## src/rtl/gtx_qpll_refclk_supervisor.sv

```systemverilog
`default_nettype none
// ============================================================================
// gtx_qpll_refclk_supervisor: QPLL power-down/reset/lock sequencer with a
// gated refclk-monitor frequency check.           Revision: 1.0
// ============================================================================
module gtx_qpll_refclk_supervisor #(
  parameter int WINDOW_CYCLES = 65536,
  parameter int CNT_W         = 17,
  parameter int EXP_MIN       = 10000,
  parameter int EXP_MAX       = 12000,
  parameter int PD_CYCLES     = 64,
  parameter int RST_CYCLES    = 32,
  parameter int LOCK_STABLE   = 16,
  parameter int LOCK_TIMEOUT  = 100000,
  parameter int MAX_RETRIES   = 3
) (
  input  logic             clk,
  input  logic             rst_n,
  input  logic             enable,
  input  logic             mon_in,
  input  logic             qplllock_in,
  output logic             qpllpd,
  output logic             qpllreset,
  output logic             ready,
  output logic [CNT_W-1:0] freq_count,
  output logic             freq_valid,
  output logic             freq_ok,
  output logic [3:0]       retry_count,
  output logic             fail
);

  localparam int WIN_W  = $clog2(WINDOW_CYCLES + 1);
  localparam int PH_MAX = (PD_CYCLES > RST_CYCLES) ? PD_CYCLES : RST_CYCLES;
  localparam int PH_W   = $clog2(PH_MAX + 1);
  localparam int TO_W   = $clog2(LOCK_TIMEOUT + 1);
  localparam int ST_W   = $clog2(LOCK_STABLE + 1);
  localparam logic [CNT_W-1:0] CNT_SAT = '1;

  typedef enum logic [2:0] {
    S_IDLE      = 3'd0,
    S_PWRDN     = 3'd1,
    S_RESET     = 3'd2,
    S_WAIT_LOCK = 3'd3,
    S_RUN       = 3'd4,
    S_FAIL      = 3'd5
  } state_t;

  logic mon_s1, mon_s2, mon_s3;
  logic lock_s1, lock_s2;
  logic mon_rise;

  always_ff @(posedge clk or negedge rst_n) begin
    if (!rst_n) begin
      mon_s1  <= 1'b0;
      mon_s2  <= 1'b0;
      mon_s3  <= 1'b0;
      lock_s1 <= 1'b0;
      lock_s2 <= 1'b0;
    end else begin
      mon_s1  <= mon_in;
      mon_s2  <= mon_s1;
      mon_s3  <= mon_s2;
      lock_s1 <= qplllock_in;
      lock_s2 <= lock_s1;
    end
  end

  assign mon_rise = mon_s2 & ~mon_s3;

  logic [WIN_W-1:0] win_cnt;
  logic [CNT_W-1:0] edge_count;
  logic [CNT_W-1:0] edge_total;
  logic             win_last;
  logic             total_in_range;

  // edge_total folds in an edge seen on the closing cycle of the window
  assign win_last       = (win_cnt == WIN_W'(WINDOW_CYCLES - 1));
  assign edge_total     = (mon_rise && (edge_count != CNT_SAT)) ? edge_count + CNT_W'(1) : edge_count;
  assign total_in_range = (edge_total != CNT_SAT) &&
                          (edge_total >= CNT_W'(EXP_MIN)) &&
                          (edge_total <= CNT_W'(EXP_MAX));

  always_ff @(posedge clk or negedge rst_n) begin
    if (!rst_n) begin
      win_cnt    <= '0;
      edge_count <= '0;
      freq_count <= '0;
      freq_valid <= 1'b0;
      freq_ok    <= 1'b0;
    end else if (!enable) begin
      win_cnt    <= '0;
      edge_count <= '0;
      freq_valid <= 1'b0;
      freq_ok    <= 1'b0;
    end else begin
      freq_valid <= win_last;
      if (win_last) begin
        win_cnt    <= '0;
        edge_count <= '0;
        freq_count <= edge_total;
        freq_ok    <= total_in_range;
      end else begin
        win_cnt    <= win_cnt + WIN_W'(1);
        edge_count <= edge_total;
      end
    end
  end

  state_t          state, state_d;
  logic [PH_W-1:0] phase_cnt, phase_d;
  logic [TO_W-1:0] timeout_cnt, timeout_d;
  logic [ST_W-1:0] stable_cnt, stable_d;
  logic [3:0]      retry_d;
  logic            lock_stable;
  logic            pd_d, reset_d, ready_d, fail_d;

  // stable_cnt saturates one short of LOCK_STABLE; the current lock cycle completes the run
  assign lock_stable = lock_s2 && (stable_cnt == ST_W'(LOCK_STABLE - 1));

  always_comb begin
    state_d   = state;
    phase_d   = phase_cnt;
    timeout_d = timeout_cnt;
    stable_d  = stable_cnt;
    retry_d   = retry_count;
    case (state)
      S_IDLE: begin
        state_d = S_PWRDN;
        phase_d = '0;
      end
      S_PWRDN: begin
        if (phase_cnt == PH_W'(PD_CYCLES - 1)) begin
          state_d = S_RESET;
          phase_d = '0;
        end else begin
          phase_d = phase_cnt + PH_W'(1);
        end
      end
      S_RESET: begin
        if (phase_cnt == PH_W'(RST_CYCLES - 1)) begin
          state_d   = S_WAIT_LOCK;
          phase_d   = '0;
          timeout_d = '0;
          stable_d  = '0;
        end else begin
          phase_d = phase_cnt + PH_W'(1);
        end
      end
      S_WAIT_LOCK: begin
        timeout_d = timeout_cnt + TO_W'(1);
        if (!lock_s2) begin
          stable_d = '0;
        end else if (stable_cnt != ST_W'(LOCK_STABLE - 1)) begin
          stable_d = stable_cnt + ST_W'(1);
        end
        // lock takes priority over a timeout landing on the same cycle
        if (lock_stable && freq_ok) begin
          state_d = S_RUN;
        end else if (timeout_cnt == TO_W'(LOCK_TIMEOUT - 1)) begin
          retry_d = retry_count + 4'd1;
          phase_d = '0;
          state_d = (retry_d == 4'(MAX_RETRIES)) ? S_FAIL : S_RESET;
        end
      end
      S_RUN: begin
        if (!lock_s2 || (freq_valid && !freq_ok)) begin
          state_d = S_RESET;
          phase_d = '0;
        end
      end
      S_FAIL: begin
        state_d = S_FAIL;
      end
      default: begin
        state_d = S_IDLE;
      end
    endcase
    if (!enable) begin
      state_d = S_IDLE;
      phase_d = '0;
      retry_d = '0;
    end
    pd_d    = (state_d == S_IDLE) || (state_d == S_PWRDN) || (state_d == S_FAIL);
    reset_d = pd_d || (state_d == S_RESET);
    ready_d = (state_d == S_RUN);
    fail_d  = (state_d == S_FAIL);
  end

  always_ff @(posedge clk or negedge rst_n) begin
    if (!rst_n) begin
      state       <= S_IDLE;
      phase_cnt   <= '0;
      timeout_cnt <= '0;
      stable_cnt  <= '0;
      retry_count <= '0;
      qpllpd      <= 1'b1;
      qpllreset   <= 1'b1;
      ready       <= 1'b0;
      fail        <= 1'b0;
    end else begin
      state       <= state_d;
      phase_cnt   <= phase_d;
      timeout_cnt <= timeout_d;
      stable_cnt  <= stable_d;
      retry_count <= retry_d;
      qpllpd      <= pd_d;
      qpllreset   <= reset_d;
      ready       <= ready_d;
      fail        <= fail_d;
    end
  end

endmodule
`default_nettype wire

```

## config.mk

```make
export PLATFORM = asap7
export DESIGN_NAME = gtx_qpll_refclk_supervisor
export DESIGN_NICKNAME = d
export VERILOG_FILES = /design/src/rtl/gtx_qpll_refclk_supervisor.sv
export SDC_FILE = /design/constraint.sdc
export NUM_CORES = 1
export LEC_CHECK = 0
export ABC_AREA = 1
export BUFFER_PORTS_ARGS = -buffer_cell BUFx2_ASAP7_75t_R
export CAP_MARGIN = 5
export CELL_PAD_IN_SITES_DETAIL_PLACEMENT = 1
export CELL_PAD_IN_SITES_GLOBAL_PLACEMENT = 1
export CORE_AREA = 1 1 11 18.6
export CORNER = BC
export CTS_BUF_LIST = BUFx4_ASAP7_75t_R BUFx8_ASAP7_75t_R
export CTS_CLUSTER_DIAMETER = 40
export DETAILED_ROUTE_END_ITERATION = 10
export DIE_AREA = 0 0 12 19.6
export MAX_ROUTING_LAYER = M5
export PLACE_DENSITY_LB_ADDON = 0.1
export SYNTH_ARGS = -nofsm -noshare
export SYNTH_HDL_FRONTEND = slang
export SYNTH_SLANG_ARGS = --single-unit
```

## constraint.sdc

```tcl
# times in ps, capacitances in fF
create_clock -name clk -period 430 [get_ports clk]
set_input_delay 21.5 -clock clk [delete_from_list [all_inputs] [get_ports clk]]
set_output_delay 21.5 -clock clk [all_outputs]
set_load 0.5 [all_outputs]
```

### Word level (Yosys, flattened, before mapping)

Cells that the tools add are included.

| storage, ports and cells | value |
|---|---|
| register bits | 98 |
| logic and storage cells | 110 |

| operators by class | value |
|---|---|
| eq/ne operators | 28 |
| add/sub/neg operators | 6 |
| multiplexer cells | 33 |
| magnitude comparators | 2 |
| reduce and logical (&&, ||, !) cells | 20 |
| bitwise gates (word level) | 2 |

Operator list:

| cell | count |
|---|---|
| 17-bit two-way mux | 6 |
| 17-bit by 1-bit adder with 17-bit output, second input constant | 3 |
| 7-bit two-way mux | 6 |
| 7-bit one-hot mux with 5 select lines | 1 |
| 17-bit != test, second input constant | 2 |
| 17-bit one-hot mux with 2 select lines | 1 |
| 3-bit two-way mux | 7 |
| 3-bit one-hot mux with 6 select lines | 1 |
| 17-bit by 16-bit == test with 1-bit output, second input constant | 1 |
| 17-bit == test, second input constant | 1 |
| 17-bit by 14-bit >= comparator with 1-bit output, second input constant | 1 |
| 17-bit by 14-bit <= comparator with 1-bit output, second input constant | 1 |
| 4-bit two-way mux | 4 |
| 5-bit two-way mux | 3 |
| 3-bit == test, second input constant | 4 |
| 3-bit != test, second input constant | 4 |
| 5-bit one-hot mux with 2 select lines | 1 |
| 3-bit by 2-bit == test with 1-bit output, second input constant | 3 |
| 7-bit by 1-bit adder with 7-bit output, second input constant | 1 |
| 7-bit by 5-bit == test with 1-bit output, second input constant | 1 |
| 7-bit by 6-bit == test with 1-bit output, second input constant | 1 |
| 3-bit by 1-bit == test with 1-bit output, second input constant | 2 |
| 1-bit logical AND | 6 |
| 3-bit zero test | 2 |
| other kinds (17) | 28 |

### Longest topological paths before layout

Gate-level depths: netlist of run 1.

| logic depth | value |
|---|---|
| word-level depth | 11 |
| depth in mapped cells | 16 |

### Worst setup path before layout of run 1

Ideal clock, no wire load.

| path | value |
|---|---|
| kind | flip-flop to flip-flop |
| from | register edge_count[0] |
| to | register freq_ok |
| setup time | 15.0 ps |
| cell stages (with the launch flop) | 15 |
| data required time | 415.0 ps |
| arrival time | 249.0 ps |
| period minus slack after synthesis | 264.1 ps |
| setup slack | 165.9 ps |
| buffers on the path | 2 |
| path through | DFFASRHQNx1 -> NOR2x2 -> NAND2x2 -> NOR2x2 -> NAND2x2 -> OAI21x1 -> BUFx6f -> BUFx12f -> NAND2x2 -> OAI21x1 -> NAND3x1 -> NOR2x1 -> AOI21x1 -> OAI21x1 -> OAI21x1 |

| on the way | value |
|---|---|
| longest elaborated chain between the ends | 8 |
| elaborated cells between the ends (all ways) | 11 |

Ends and longest elaborated chain:

| item | line | RTL |
|---|---|---|
| start, declared | 71 | `logic [CNT_W-1:0] edge_count;` |
| start signal, assigned | 104 | `edge_count <= edge_total;` |
| parallel branches: the longest is 2 deep, another holds 17-bit by 1-bit adder with 17-bit output | - |  |
| 17-bit two-way mux (*) | 78 | `assign edge_total = (mon_rise && (edge_count != CNT_SAT)) ? edge_count + CNT_W'(1) : edge_count;` |
| 17-bit by 14-bit >= comparator with 1-bit output / 17-bit != test (equally long branches) | 80, 79 |  |
| 1-bit logical AND | 79 | `assign total_in_range = (edge_total != CNT_SAT) &&` |
| 1-bit logical AND (*) | 80 | `(edge_total >= CNT_W'(EXP_MIN)) &&` |
| 1-bit two-way mux (*) | 97 | `if (win_last) begin` |
| 1-bit two-way mux (*) | 90 | `end else if (!enable) begin` |
| end signal, assigned | 101 | `freq_ok <= total_in_range;` |
| end, declared | 27 | `output logic freq_ok,` |

Mark *: on every way between the ends. The select of a mux whose other input is x is not followed.
A chain may end at the register's enable or synchronous reset.

### Worst setup path in the final report of run 1

| path | value |
|---|---|
| from | register phase_cnt[1] |
| to | register stable_cnt[1] |

| on the way | value |
|---|---|
| longest elaborated chain between the ends | 3 |

Ends and longest elaborated chain:

| item | line | RTL |
|---|---|---|
| start, declared | 110 | `logic [PH_W-1:0] phase_cnt, phase_d;` |
| start signal, assigned | 202 | `phase_cnt <= phase_d;` |
| 7-bit by 5-bit == test with 1-bit output | 140 | `if (phase_cnt == PH_W'(RST_CYCLES - 1)) begin` |
| 2-bit != test (no source line) | - |  |
| 3-bit AND reduction (no source line) | - |  |
| end signal, assigned | 204 | `stable_cnt <= stable_d;` |
| end, declared | 112 | `logic [ST_W-1:0] stable_cnt, stable_d;` |

Every way passes these cells.

==> results of run 1 <==
power by group through the flow:
stage,combinational [mW],clock [mW],sequential (mW)
after floorplan,0.0419,0,0.240
after global placement,0.0510,0,0.241
after detailed placement,0.0518,0,0.242
after CTS,0.0534,0.199,0.234
after global routing,0.0571,0.206,0.235
final,0.0536,0.197,0.234
cells by family after synthesis:
kind of cell,after synthesis,share of synthesized area
xor+xnor,18,0.03395
compound gates,133,0.1646
buf+inv,149,0.08796
simple gates,249,0.2761
flops,98,0.4369
other cells,1,0.0005144
Yosys cell counts, types with 4 or more instances:
cell	n	area share
AOI21x1	30	0.041
NAND2x1	52	0.053
AND2x2	31	0.032
OA21x2	23	0.028
NOR2x2	5	0.0086
XNOR2x2	4	0.0075
AND3x1	35	0.036
XOR2x2	14	0.026
BUFx2	8	0.0069
OAI21x1	20	0.027
NOR2x1	95	0.098
OR4x1	6	0.0072
AND4x1	6	0.0072
AO32x1	5	0.0069
INVx1	131	0.067
NOR3x1	6	0.011
DFFASRHQNx1	98	0.44
NAND3x1	8	0.015
AO21x1	47	0.048
metrics by stage:
step,instance area [sq um],total power [mW],std cells
2_1_floorplan,89.27,0.2822,745
3_3_place_gp,93.91,0.2919,891
3_5_place_dp,93.91,0.2934,891
4_1_cts,96.04,0.4871,913
5_1_grt,96.04,0.4980,913
6_report,96.04,0.4848,913
final cells by class:
class	count	area, sq um	share of cell area
clock buffer	13	1.473	0.01533
clock inverter	2	0.1458	0.001518
inverter	133	5.861	0.06103
multi-input combinational	400	40.36	0.4202
sequential	98	37.15	0.3868
tap	128	3.732	0.03886
tie	98	4.287	0.04463
timing repair buffer	41	3.033	0.03158
flip-flops by register name (all words and copies together), names as in the netlist, 3 cells and up:
signal	cells
win_cnt	17
state	3
timeout_cnt	17
freq_count	17
retry_count	4
edge_count	17
stable_cnt	5
phase_cnt	7
final timing paths:
path,slack (ps),start,end
worst max-delay path,103,phase_cnt[1],stable_cnt[1]
worst min-delay path,0.1,rst_n,retry_count[3]
worst max register to register,103,phase_cnt[1],stable_cnt[1]
worst min register to register,31,mon_s1,mon_s2
max in group asynchronous,317,rst_n,freq_count[6]
min in group clk,6,qplllock_in,lock_s1
critical path, delay by kind of cell, from the launching register on:
kind,cells,cell delay [ps]
flip-flops,1,50
buffers and inverters,2,58
AND/OR/NAND/NOR,6,144
AO/OA/AOI/OAI,3,54
metal layers:
metal  vias up  GRT usage
M3         142     0.2364
M5           0    0.02185
M6           0          -
M4          25    0.01250
M7           -          -
M2        3272     0.1670
M1        2192          -
==> impl_results.md, run 1 <==
- Status: finished clean
- Minimum clock period after layout: 327.3 ps
- NetSw: 0.1597 mW
- Num CTS Buffers: 9
- Worst slew pin tran: 156.1 ps
- Area growth, synth to finish: 12.95%
- DP Worst Slack: 107.8 ps
- Post-DP HPWL: 1.348 mm
- DR WL/cell: 1.896 um
- Remaining routing DRC violations: 0
- Worst-path cell chain: NOR2x1 > AND3x1 > AND2x2 > NAND2x1 > OA21x2 > NOR2x1 > INVx1 > AOI21x1 > INVx1 > OR4x1 > OAI21x1
- Arr. time, crit path: 362 ps
- M4 Wirelength: 51 um
- Clock sinks: 98
- Total setup buffers inserted after CTS: 0
- Post-synthesis sequential element count: 98
- Main synth FF type: DFFASRHQNx1
- Slew Viols, Final: 0
- Routed vias/inst: 6.168
- Leakage Power: 46.48 nW
- Comb pwr share: 0.111
- Slowest cell on crit path: DFFASRHQNx1
- WL final: 1.731 mm
- ANT nets after route: 0
- Root buf cell: BUFx4
- Sequential Power Share: 0.483
- Final Hold Viols: 0
- Initial core utilization: 0.4952
- Mapped cell area: 85.03 sq um
- IO Pins: 32
- Setup crit end kind: register
- Max Root-Sink Buffers: 2
- Largest net degree at the start of global routing: 60
- Worst EP required: 464 ps
- Total global routing overflow: 0
- Core area: 171.7 sq um
- Max-slew headroom: 0.5122
- TritonRoute pass-1 iters: 2
- WL M2: 564 um
- RD Place Congestion: 0.5987
- Critical Path Start Type: register
- H-tree levels: 3
- Worst reg2reg path depth: 11
- Post-Syn Area per Cell: 0.1312 sq um
- Min-delay worst type: in2async
- First-pass GRT wire length: 2.820 mm
- Ys Warns: 1
- Peak supply drop: 0.002563 V
- Clock power share: 0.406
- Max Fanout on Critical Path: 11
- Commonest non-fill, non-tap cell in the layout: INVx1
- I/O Buffers: 31
- Int Pwr: 0.3251 mW
- Nets: 786
- Sw Ratio: 0.3294
- Hold_buf cts: 7
- Sequential share of the synthesized area: 0.4369
- Die width: 12 um
- Vias in the first global route: 5724
- Post-CTS Resized: 0
- Final hold slack: 0.1379 ps
- DR iter-0 viols: 82
- Async SR Flop Fraction: 1.000
- M3 wire length: 1.082 mm
- RSZ-0062 raised after global routing: false
- Maxcap violations: 0
- Commonest non-fill, non-tap cells in the layout: INVx1 (131), DFFASRHQNx1 (98), TIEHIx1 (98)
- CTS tree: built
- Height of the die: 19.60 um
- Netlist cell types: 35
- Vias after detailed routing: 5631
- Final period util: 0.7611
- Total negative slack: 0 ps
- Share of cells above drive strength 1: 0.1796
- Setup Skew: 4.738 ps
- Top sig layer: M5
- Synth Instances: 648
- F_max: 3055 MHz
- CP Class: reg2reg
- Worst-path clk slew: 21 ps
- All-layer global routing usage: 0.1200
- Final setup viols: 0
- Later-pin clock latency in the skew report: 50 ps
- Pwr dens: 5048 nW/um^2
- Final core occ: 0.5594
- Delay of the slowest critical-path stage: 50 ps
- Final WS setup: 102.7 ps
- Die ar.: 235.2 sq um
- Diode count: 0
- Cell row count: 64
- # fillers: 1306
(Power assumes the default switching activity.)
==> run 2, diff against run 1 <==
Clock period 430 ps to 310 ps, I/O delays scaled along.
==> run 2 against run 1 <==
Compared with the run above:
- sequential share of layout area is 0.44 points lower
- via count is 1.9% lower
- highest routed layer unchanged
- largest cell class unchanged
- critical endpoint is now freq_ok
- global-route usage is 0.23 points lower
- maximum frequency is 10% higher
- first-iteration DRC count is 32% higher
- sequential cell count stayed put
- register-to-register slack worse by 90 ps
- core utilization is 0.65 points higher
- setup slack worse by 90 ps
- non-clock buffer count is 13 higher
- sequential power is 39% higher
- cell count is 1.5% higher
==> impl_results.md, run 2 (synthesis results as in run 1) <==
- Post-CTS Resized: 0 (unchanged)
- Pwr dens: 6835 nW/um^2 (was 5048 nW/um^2)
- Leakage Power: 47.66 nW (was 46.48 nW)
- Minimum clock period after layout: 296.9 ps (was 327.3 ps)
- Slew Viols, Final: 0 (unchanged)
- Area growth, synth to finish: 14.25% (was 12.95%)
- Critical Path Start Type: register (unchanged)
- Slowest cell on crit path: DFFASRHQNx1 (unchanged)
- IO Pins: 32 (unchanged)
- Commonest non-fill, non-tap cell in the layout: INVx1 (unchanged)
- Max Fanout on Critical Path: 7 (was 11)
- Flop-to-flop setup slack: 13 ps (was 103 ps)
- Final Hold Viols: 0 (unchanged)
- Die width: 12 um (unchanged)
- Reg2reg start: edge_count[11] (was phase_cnt[1])
- Later-pin clock latency in the skew report: 50 ps (about the same)
- Worst path buffer plus inverter count: 1 (was 2)
- Worst slew pin tran: 210.7 ps (was 156.1 ps)
- Worst-path clk slew: 21 ps (about the same)
- Root buf cell: BUFx4 (unchanged)
- Max Root-Sink Buffers: 2 (unchanged)
- Share of cells above drive strength 1: 0.1940 (was 0.1796)
- ANT nets after route: 0 (unchanged)
- DR iter-0 viols: 108 (was 82)
- Largest net degree at the start of global routing: 99 (was 60)
- Vias in the first global route: 5671 (was 5724)
- CTS tree: built (unchanged)
- Commonest non-fill, non-tap cells in the layout: INVx1 (131), DFFASRHQNx1 (98), TIEHIx1 (98) (unchanged)
- WL final: 1.699 mm (was 1.731 mm)
- Total negative slack: 0 ps (unchanged)
- Remaining routing DRC violations: 0 (unchanged)
- Initial core utilization: 0.4952 (unchanged)
- First-pass GRT wire length: 2.764 mm (was 2.820 mm)
- DR WL/cell: 1.833 um (was 1.896 um)
- Total power: 0.6640 mW (was 0.4848 mW)
- Core area: 171.7 sq um (unchanged)
- CP Class: reg2reg (unchanged)
- Final setup viols: 0 (unchanged)
- Clock sinks: 98 (unchanged)
- H-tree levels: 3 (unchanged)
- Maxcap violations: 0 (unchanged)
- Crit-path most repeated cell: NOR2x1
- Max-slew headroom: 0.3417 (was 0.5122)
- Min-delay worst type: in2async (unchanged)
- Cell row count: 64 (unchanged)
- Worst reg2reg path depth: 13 (was 11)
- All-layer global routing usage: 0.1177 (was 0.1200)
- Vias after detailed routing: 5523 (was 5631)
- Post-DP HPWL: 1.340 mm (was 1.348 mm)
- Nets: 799 (was 786)
- Peak supply drop: 0.002327 V (was 0.002563 V)
- RR Endpoint: freq_ok (was stable_cnt[1])
- Die ar.: 235.2 sq um (unchanged)
- Num CTS Buffers: 9 (unchanged)
- Diode count: 0 (unchanged)
- Delay-heaviest family, CP: simple AND/OR/NAND/NOR gates (unchanged)
- Routed vias/inst: 5.958 (was 6.168)
- Height of the die: 19.60 um (unchanged)
- Setup Skew: 4.015 ps (was 4.738 ps)
- Worst-path cell chain: NOR2x1 > NAND2x1 > NOR2x1 > NAND3x1 > BUFx3 > AOI21x1 > AOI21x1 > NOR2x1 > NAND2x1 > NOR2x1 > AOI21x1 > OAI21x1 > OAI21x1 (was NOR2x1 > AND3x1 > AND2x2 > NAND2x1 > OA21x2 > NOR2x1 > INVx1 > AOI21x1 > INVx1 > OR4x1 > OAI21x1)
- TritonRoute pass-1 iters: 3 (was 2)
- Worst EP required: 346 ps (was 464 ps)
- Placed cell area: 94.67 sq um (was 93.91 sq um)
- Arr. time, crit path: 333 ps (was 362 ps)
- Final period util: 0.9576 (was 0.7611)
- RSZ-0062 raised after global routing: false (unchanged)
- Setup crit end kind: register (unchanged)
- I/O Buffers: 31 (unchanged)
- Total global routing overflow: 0 (unchanged)
- RD Place Congestion: 0.5722 (was 0.5987)
- Status: finished clean (unchanged)
- Delay of the slowest critical-path stage: 58 ps (was 50 ps)
- F_max: 3369 MHz (was 3055 MHz)
- Final Instance Area: 97.15 sq um (was 96.04 sq um)
[run 2: cell count changes in the layout (fill, tap and decap cells not counted)]
cell | before | now
BUFx2 | 38 | 43
INVx2 | 1 | 4
INVx4 | 0 | 1
BUFx4 | 11 | 9
BUFx3 | 3 | 10
BUFx6f | 0 | 1
INVx3 | 3 | 2
[run 2: what timing repair did]
action / in CTS / in global routing
hold buffers: 10 / 2
setup buffers: 0 / 0
hold endpoints to repair: 54 / 4
[run 2: area by class of cell]
class / count / area (sq um)
Tie cell: 98 / 4.287
Inverter: 133 / 5.861
Sequential cell: 98 / 37.15
Tap cell: 128 / 3.732
Clock buffer: 11 / 1.268
Multi-Input combinational cell: 400 / 40.36
Timing Repair Buffer: 54 / 4.155
Fill cell: 1290 / 74.55
Clock inverter: 5 / 0.3353
[run 2: through the flow]
step,utilization,hold slack [ps],cells,setup slack (ps)
after floorplan,-,-10.29,745,45.94
after global placement,0.5514,16.56,899,24.04
after detailed placement,0.5514,16.64,899,18.21
after CTS,0.5650,0.05881,925,14.55
after global routing,0.5658,10.12,927,1.287
final,0.5658,10.31,927,13.14
[run 2: routing by layer]
layer	wire [um]	part of all wire	GRT usage	vias to the layer above
M7	0	0	-	-
M6	0	0	-	0
M5	39	0.023	0.02389	0
M4	49	0.029	0.01400	28
M3	1052	0.62	0.2306	133
M2	557	0.33	0.1615	3143
M1	-	-	-	2219
[run 2: worst min-delay path, stage by stage]
cell and delay [ps]:
BUFx2 10, BUFx2 12, BUFx2 12, BUFx2 13, BUFx6f 25
[run 2: how the worst max path moves through the flow]
stage                    from  endpoint  slack, ps  cells past startpoint
5_1_grt         edge_count[0]   freq_ok          1                     15
3_3_place_gp   edge_count[11]   freq_ok         24                     13
3_5_place_dp   edge_count[11]   freq_ok         18                     13
6_report       edge_count[11]   freq_ok         13                     13
4_1_cts        edge_count[11]   freq_ok         15                     13
2_1_floorplan   edge_count[0]   freq_ok         46                     14
[run 2: power by group]
group	leakage [nW]	switching (mW)	internal, mW
registers	10.4	0.0135	0.311
logic	36.0	0.0521	0.0244
clock network	1.20	0.157	0.105
total	47.7	0.223	0.441
==> run 3, diff against run 2 <==
Settings changed: CORE_AREA 1 1 11 18.6 to 1 1 14.1 14.3, DIE_AREA 0 0 12 19.6 to 0 0 15.1 15.3.
==> run 3 against run 2 <==
Compared with the run above:
- cell area grew 0.23%
- setup slack better by 0.85 ps
- core utilization rose by 0.91 points
- die area shrank 1.8%
- register-to-register slack is essentially flat
- total power up 0.27%
- critical endpoint unchanged
- largest power group unchanged
==> impl_results.md, run 3 (synthesis results as in run 1) <==
- Final core occ: 0.5749 (was 0.5658)
- Delay-heaviest family, CP: simple AND/OR/NAND/NOR gates (unchanged)
- Vias after detailed routing: 5781 (was 5523)
- Max Root-Sink Buffers: 2 (unchanged)
- Diode count: 0 (unchanged)
- DR iter-0 viols: 59 (was 108)
- Cell row count: 48 (was 64)
- Largest net degree at the start of global routing: 54 (was 99)
- DP Worst Slack: 10.76 ps (was 18.21 ps)
- Setup Skew: 4.324 ps (was 4.015 ps)
- CP Class: reg2reg (unchanged)
- DR WL/cell: 1.841 um (was 1.833 um)
- IO Pins: 32 (unchanged)
- Final Instance Area: 97.37 sq um (was 97.15 sq um)
- Post-DP HPWL: 1.254 mm (was 1.340 mm)
- F_max: 3378 MHz (was 3369 MHz)
- Area growth, synth to finish: 14.51% (was 14.25%)
- Maxcap violations: 0 (unchanged)
- Worst EP required: 347 ps (was 346 ps)
- Final Hold Viols: 0 (unchanged)
- Max-slew headroom: 0.7102 (was 0.3417)
- Arr. time, crit path: 333 ps (about the same)
- Critical Path Start Type: register (unchanged)
- First-pass GRT wire length: 2.714 mm (was 2.764 mm)
- Worst slew pin tran: 92.74 ps (was 210.7 ps)
- M4 Usage GRT: 0.01625 (was 0.01400)
- GRT M2 Usage: 0.2173 (was 0.1615)
- CTS tree: built (unchanged)
- Busiest layer in global routing: M2 (was M3)
- Worst path buffer plus inverter count: 1 (unchanged)
- Num CTS Buffers: 9 (unchanged)
- RSZ-0062 raised after global routing: false (unchanged)
- Initial core utilization: 0.5021 (was 0.4952)
- Nets: 807 (was 799)
- Worst-path clk slew: 23 ps (was 21 ps)
- Height of the die: 15.30 um (was 19.60 um)
- M3 Use GR: 0.1855 (was 0.2306)
- Worst-path cell chain: NOR2x1 > NAND2x1 > NOR2x1 > NAND2x2 > OAI21x1 > BUFx3 > NAND2x1 > OAI21x1 > NAND3x1 > NOR2x1 > AOI21x1 > OAI21x1 > OAI21x1 (was NOR2x1 > NAND2x1 > NOR2x1 > NAND3x1 > BUFx3 > AOI21x1 > AOI21x1 > NOR2x1 > NAND2x1 > NOR2x1 > AOI21x1 > OAI21x1 > OAI21x1)
- Status: finished clean (unchanged)
- Remaining routing DRC violations: 0 (unchanged)
- Die ar.: 231.0 sq um (was 235.2 sq um)
- Total global routing overflow: 0 (unchanged)
- Delay of the slowest critical-path stage: 60 ps (was 58 ps)
- Share of cells above drive strength 1: 0.2020 (was 0.1940)
- Routed vias/inst: 6.402 (was 5.958)
- Later-pin clock latency in the skew report: 51 ps (was 50 ps)
- Root buf cell: BUFx4 (unchanged)
- Peak supply drop: 0.002192 V (was 0.002327 V)
- H-tree levels: 3 (unchanged)
- Clock sinks: 98 (unchanged)
- Final hold slack: 8.394 ps (was 10.31 ps)
- Final period util: 0.9549 (was 0.9576)
- Leakage Power: 48.85 nW (was 47.66 nW)
- Commonest non-fill, non-tap cells in the layout: INVx1 (131), DFFASRHQNx1 (98), TIEHIx1 (98) (unchanged)
- Slew Viols, Final: 0 (unchanged)
- Max Fanout on Critical Path: 7 (unchanged)
- Minimum clock period after layout: 296.0 ps (was 296.9 ps)
- I/O Buffers: 31 (unchanged)
- Setup crit start: edge_count[12] (was edge_count[11])
- Pwr dens: 6838 nW/um^2 (was 6835 nW/um^2)
- WL final: 1.662 mm (was 1.699 mm)
- Slowest cell on crit path: DFFASRHQNx1 (unchanged)
- TritonRoute pass-1 iters: 4 (was 3)
- Setup crit end kind: register (unchanged)
- RD Place Congestion: 0.6064 (was 0.5722)
- Die width: 15.10 um (was 12 um)
- Total negative slack: 0 ps (unchanged)
- Final WS setup: 13.99 ps (was 13.14 ps)
- Reg2reg start: edge_count[12] (was edge_count[11])
- Commonest non-fill, non-tap cell in the layout: INVx1 (unchanged)
- Placed cell area: 94.20 sq um (was 94.67 sq um)
- Vias in the first global route: 5517 (was 5671)
- Core area: 169.4 sq um (was 171.7 sq um)
- All-layer global routing usage: 0.1188 (was 0.1177)
- Final setup viols: 0 (unchanged)
- ANT nets after route: 0 (unchanged)
- Crit-path most repeated cell: OAI21x1 (was NOR2x1)
- Min-delay worst type: in2async (unchanged)
-- run 3: cell types whose count changed in the layout (fill, tap and decap cells not counted), sizes merged --
cell | before | now
BUF | 65 | 71
CKINVDC | 0 | 2
-- run 3: through the flow --
| step | std cells | power [mW] |
|---|---|---|
| CTS | 900 | 0.6691 |
| finish | 903 | 0.6658 |
| global placement | 871 | 0.4062 |
| detailed placement | 871 | 0.4080 |
| floorplan | 745 | 0.3914 |
| global route | 903 | 0.6886 |
-- run 3: cell type report --
class,instances,area (sq um)
Clock buffer,9,0.9185
Clock inverter,7,1.035
Fill cell,1276,72.00
Inverter,133,5.861
Multi-Input combinational cell,400,40.36
Sequential cell,98,37.15
Tap cell,96,2.799
Tie cell,98,4.287
Timing Repair Buffer,62,4.957
-- run 3: what timing repair did --
| action | CTS | global route |
|---|---|---|
| setup buffers | 0 | 3 |
| hold buffers | 13 | 0 |
| endpoints found under the setup margin | 0 | 1 |
| gates resized for setup | 0 | 0 |
| hold endpoints to repair | 33 | 0 |
-- run 3: layer usage --
metal,wire (um),vias up
M1,-,2235
M2,707,3315
M3,827,199
M4,92,32
M5,34,0
M6,0,0
M7,0,-
-- run 3: final timing paths --
check	to	slack (ps)	cells past startpoint
setup / recovery	freq_ok	14	13
hold / removal	win_cnt[13]	8	4
setup reg to reg	freq_ok	14	13
hold reg to reg	lock_s2	31	1
max in group asynchronous	timeout_cnt[3]	239	5
min in group clk	retry_count[3]	9	4
-- run 3: power breakdown --
part	switching, mW	internal, mW
Sequential	0.0133	0.311
Clock	0.177	0.0856
Combinational	0.0529	0.0263
Total	0.243	0.423
-- run 3: tightest hold or removal path, delay by kind of cell --
family                 cells  cell delay [ps]
buffers and inverters      4               61
